### config.mk
export PLATFORM = ihp-sg13g2
export DESIGN_NAME = mshr_beat_tx
export DESIGN_NICKNAME = d
export VERILOG_FILES = /design/src/rtl/mshr_pkg.sv /design/src/rtl/mshr_beat_cnt.sv /design/src/rtl/mshr_beat_tx.sv
export SDC_FILE = /design/constraint.sdc
export NUM_CORES = 1
export LEC_CHECK = 0
export BUFFER_PORTS_ARGS = -buffer_cell sg13g2_buf_2
export CAP_MARGIN = 15
export CORE_ASPECT_RATIO = 0.7
export CORE_MARGIN = 24
export CORE_UTILIZATION = 45
export CTS_BUF_LIST = sg13g2_buf_8
export DETAILED_ROUTE_END_ITERATION = 8
export PLACE_DENSITY = 0.78
export SLEW_MARGIN = 10
export SYNTH_ARGS = -nofsm -noshare
export SYNTH_HDL_FRONTEND = slang
export SYNTH_SLANG_ARGS = --single-unit
### constraint.sdc
create_clock -name clk -period 2.25 [get_ports clk]
set_input_delay 0.1125 -clock clk [delete_from_list [all_inputs] [get_ports clk]]
set_output_delay 0.1125 -clock clk [all_outputs]
set_load 0.01 [all_outputs]
### src/rtl/mshr_pkg.sv
// Shared constants and FSM state encoding for the MSHR beat transmitter.
package mshr_pkg;

  localparam int DEPTH_DEF  = 8;
  localparam int DATA_W_DEF = 64;
  localparam int STALL_W    = 16;

  typedef enum logic [1:0] {
    IDLE = 2'd0,
    RD   = 2'd1,
    SEND = 2'd2
  } state_t;

endpackage

### src/rtl/mshr_beat_cnt.sv
// Beat index counter with final-beat detection; a latched count of 0 means 2^DEPTH beats.
module mshr_beat_cnt #(
  parameter int DEPTH = 8
) (
  input  logic             clk,
  input  logic             rst,
  input  logic             clr,
  input  logic             inc,
  input  logic [DEPTH-1:0] n,
  output logic [DEPTH-1:0] idx,
  output logic             last
);

  logic [DEPTH-1:0] idx_q;

  always_ff @(posedge clk or negedge rst) begin
    if (!rst) begin
      idx_q <= '0;
    end else if (clr) begin
      idx_q <= '0;
    end else if (inc) begin
      idx_q <= idx_q + DEPTH'(1);
    end
  end

  // Modular subtraction makes n == 0 select the all-ones index as the last beat.
  assign idx  = idx_q;
  assign last = (idx_q == (n - DEPTH'(1)));

endmodule

### src/rtl/mshr_beat_tx.sv
// Streams N beats from a synchronous-read data array to a valid/ready sink.
// Optional feature: define MSHR_BEAT_TX_STALL_CNT_EN to add the stall_cnt output.
module mshr_beat_tx
  import mshr_pkg::*;
#(
  parameter int DEPTH  = DEPTH_DEF,
  parameter int DATA_W = DATA_W_DEF
) (
  input  logic              clk,
  input  logic              rst,
  input  logic              req_valid,
  output logic              req_ready,
  input  logic [DEPTH-1:0]  req_n,
  output logic              rd_en,
  output logic [DEPTH-1:0]  rd_idx,
  input  logic [DATA_W-1:0] rd_data,
  output logic              beat_valid,
  input  logic              beat_ready,
  output logic [DATA_W-1:0] beat_data,
  output logic [DEPTH-1:0]  beat_idx,
  output logic              beat_last,
  output logic              done
`ifdef MSHR_BEAT_TX_STALL_CNT_EN
  ,
  output logic [STALL_W-1:0] stall_cnt
`endif
);

  state_t            state_q, state_d;
  logic [DEPTH-1:0]  n_q;
  logic [DATA_W-1:0] hold_q;
  logic              first_q;
  logic              done_q;
  logic [DEPTH-1:0]  idx;
  logic              last;
  logic              accept;
  logic              hs;
  logic              sending;

  assign sending = (state_q == SEND);
  assign accept  = (state_q == IDLE) && req_valid;
  assign hs      = sending && beat_ready;

  mshr_beat_cnt #(.DEPTH(DEPTH)) u_cnt (
    .clk  (clk),
    .rst  (rst),
    .clr  (accept),
    .inc  (hs && !last),
    .n    (n_q),
    .idx  (idx),
    .last (last)
  );

  always_ff @(posedge clk or negedge rst) begin
    if (!rst) begin
      state_q <= IDLE;
    end else begin
      state_q <= state_d;
    end
  end

  always_comb begin
    state_d = state_q;
    case (state_q)
      IDLE:    if (req_valid) state_d = RD;
      RD:      state_d = SEND;
      SEND:    if (beat_ready) state_d = last ? IDLE : RD;
      default: state_d = IDLE;
    endcase
  end

  // rd_data is only valid in the first SEND cycle, so it is forwarded then and held afterwards.
  always_ff @(posedge clk or negedge rst) begin
    if (!rst) begin
      n_q     <= '0;
      hold_q  <= '0;
      first_q <= 1'b0;
      done_q  <= 1'b0;
    end else begin
      if (accept) n_q <= req_n;
      if (first_q) hold_q <= rd_data;
      first_q <= (state_q == RD);
      done_q  <= hs && last;
    end
  end

  assign req_ready  = (state_q == IDLE);
  assign rd_en      = (state_q == RD);
  assign rd_idx     = rd_en ? idx : '0;
  assign beat_valid = sending;
  assign beat_data  = !sending ? '0 : (first_q ? rd_data : hold_q);
  assign beat_idx   = sending ? idx : '0;
  assign beat_last  = sending && last;
  assign done       = done_q;

`ifdef MSHR_BEAT_TX_STALL_CNT_EN
  logic [STALL_W-1:0] stall_q;

  always_ff @(posedge clk or negedge rst) begin
    if (!rst) begin
      stall_q <= '0;
    end else if (accept) begin
      stall_q <= '0;
    end else if (sending && !beat_ready && (stall_q != {STALL_W{1'b1}})) begin
      stall_q <= stall_q + STALL_W'(1);
    end
  end

  assign stall_cnt = stall_q;
`endif

endmodule

==> flow_summary.toml <==
[clocking]
cts_setup_buffers = 0
ctsHtreeMaxLevel = 4
clk_path_buf_depth = 2
cts-root-buf = "buf_8"
numCtsBuffers = 17
clkSlewWorstSetupHoldPaths_ns = 0.03
cts_resized = 0
cts_tree = "done"
hold_buffers = 0
worstSkewPairLatency_ns = 0.22
cts_sinks = 84

[critical_path]
startpoint_type = "flip-flop"
cp-end-kind = "output pin"
worstPathMaxFanout = 8
worst_ep_arrival_time_ns = 1.75
crit_required_ns = 2.14
worst-setup-path-type = "reg2out"

[power]
p_sw_share_pct = 24.1
combPwrFrac_pct = 31.5
p_clk_share_pct = 16.0
intPower_uw = 4560
p_per_area_nw_per_um2 = 658
ir_worst_vdd_mv = 6.38
p_total_uw = 6020
p_sw_uw = 1450
leakagePower_uw = 0.452
power_frac_seq_pct = 52.5

[route]
post_drt_wl_per_cell_um = 30.2
wl_um = 16300
drt_iter0_markers = 148
routed_via_density = 5.51
dr.pass1.iters = 4
vias = 2983
ant_nets = 0
drc_errors = 0

[layout]
stdcell_area_um2 = 9140
final_nets = 607
ff_latch_area_um2 = 4120
layout_commonest_cell = "buf_2"
multi_input_area_um2 = 2810
fin_util_pct = 59.8
area_growth_pct = 29.0
stdcell_count = 541
fillers = 776
most-common-layout-cells = "buf_2, dfrbpq_1, and2_1"
drive_above_1_share_pct = 34.4
diodes = 0

[timing]
fin_crit_ns = 1.86
final_hold_viol_count = 0
rsz0062_at_grt = "no"
setup-tns-final_ns = 0
max_slew_margin_pct = 84.5
fmax_ghz = 0.537
fin_crit_sh_pct = 82.8
fanout_violations = 1
setup-violations-final = 0
tightestPinTransition_ns = 0.389
drv_slew = 0
clock_skew_ns = 0.00407

[die]
initial_utilization_pct = 46.4
chipWidth_um = 198
die_area_um2 = 30300
fp.dieH_um = 153
nWellTaps = 0
rows = 27
top_level_ports = 161
core_um2 = 15300

[synthesis]
syn-mean-instance-area_um2 = 21.3
synthDistinctLibCells = 31
ys_ff_latch = 84
yosysWarnings = 1
synth_fp_nets = 409
synth_cells = 333
synthTopCellsByArea = "dfrbpq_1, mux2_1, and2_1"
seq_area_frac_synth_pct = 58.1
synth_top_area_cell = "dfrbpq_1"
synth_ff_type = "dfrbpq_1"
netlist.area_leader.share_pct = 58.1
syn_area_um2 = 7090

[placement]
dp_hpwl_um = 13400
placedCellCount = 512
placed_cell_area_um2 = 8680
io_buffers = 160
place_congestion = 0.599

[min_path]
hold_path_class = "in2reg"

[grt]
grt_pass1_vias = 3353
grt_pass1_wl_um = 24100
grt_overflow = 0
grt_max_degree = 17
antenna_found_initial = 0
gr-usage-all-layers_pct = 7.12

[job]
drv_cap = 0

[run_status]
failed_checks = "max-fanout violations"
status = "finished, violations left"
[cell families (layout without fill, tap and decap cells)]
kind of cell / after synthesis / after routing / share of synthesized area (%)
simple gates: 121 / 121 / 15.6
flops: 84 / 84 / 58.1
mux: 76 / 76 / 19.5
buf+inv: 24 / 232 / 2.28
compound gates: 19 / 19 / 2.74
xor+xnor: 9 / 9 / 1.84
[stage by stage]
stage / setup WS [ns] / hold slack (ns)
floorplan: 0.817 / 0.184
global placement: 0.731 / 0.287
detailed placement: 0.616 / 0.302
CTS: 0.364 / 0.0598
global route: 0.153 / 0.0595
finish: 0.388 / 0.0774
[state kept, by name, indices dropped and copies added, names as in the netlist]
name	flops
n_q	8
state_q	2
u_cnt.idx	8
first_q	1
hold_q	64
done	1
[area by class of cell]
| cell class | instances | area share [%] |
|---|---|---|
| clock inverter | 12 | 0.714 |
| sequential | 84 | 45.0 |
| timing repair buffer | 195 | 18.7 |
| clock buffer | 17 | 4.38 |
| inverter | 8 | 0.476 |
| multi-input combinational | 225 | 30.7 |
[power groups by stage]
stage                     registers, uW  logic (uW)  clock network [uW]
after CTS                          3170        1920                 985
final                              3160        1900                 963
after global routing               3210        2080                1040
after global placement             3160        1870                   0
after floorplan                    3100        1270                   0
after detailed placement           3180        1910                   0
[Yosys cell counts (2+ instances only)]
| master | n |
|---|---|
| a221oi_1 | 2 |
| nand2_1 | 7 |
| o21ai_1 | 6 |
| dfrbpq_1 | 84 |
| buf_1 | 15 |
| xnor2_1 | 5 |
| a21oi_1 | 8 |
| nand3_1 | 4 |
| xor2_1 | 4 |
| mux2_1 | 75 |
| nor2_1 | 16 |
| and2_1 | 77 |
| inv_1 | 8 |
| nor3_2 | 2 |
| nand3b_1 | 2 |
| nand2b_1 | 3 |
[worst paths after layout]
check,start,endpoint,slack [ns],cells after the start
min in group asynchronous,rst,hold_q[4]$_DFF_PN0_,0.12,1
worst max register to register,n_q[1]$_DFFE_PN0P_,u_cnt.idx[3]$_DFFE_PN0P_,0.66,7
worst max-delay path,state_q[1]$_DFFE_PN0P_,beat_data[17],0.39,9
worst min register to register,hold_q[11]$_DFF_PN0_,hold_q[11]$_DFF_PN0_,0.32,1
max in group asynchronous,rst,hold_q[53]$_DFF_PN0_,1.39,4
worst min-delay path,beat_ready,state_q[1]$_DFFE_PN0P_,0.08,2
[worst max-delay path: stages, from the launching register on]
cell and delay, ns:
dfrbpq_1 0.21, nand2b_1 0.19, inv_1 0.13, buf_1 0.19, buf_1 0.16, buf_1 0.12
buf_1 0.14, buf_1 0.17, and2_1 0.13, buf_2 0.09
[layer usage]
layer	share of wire (%)	vias to the layer above	wire length (um)	track usage (%)
Metal5	0	-	0	0
Metal4	0.67	0	109	0
Metal3	51	21	8390	13.2
Metal2	48	1366	7820	15.5
Metal1	-	1596	-	-
No activity file was read; power rests on OpenSTA's default activity.
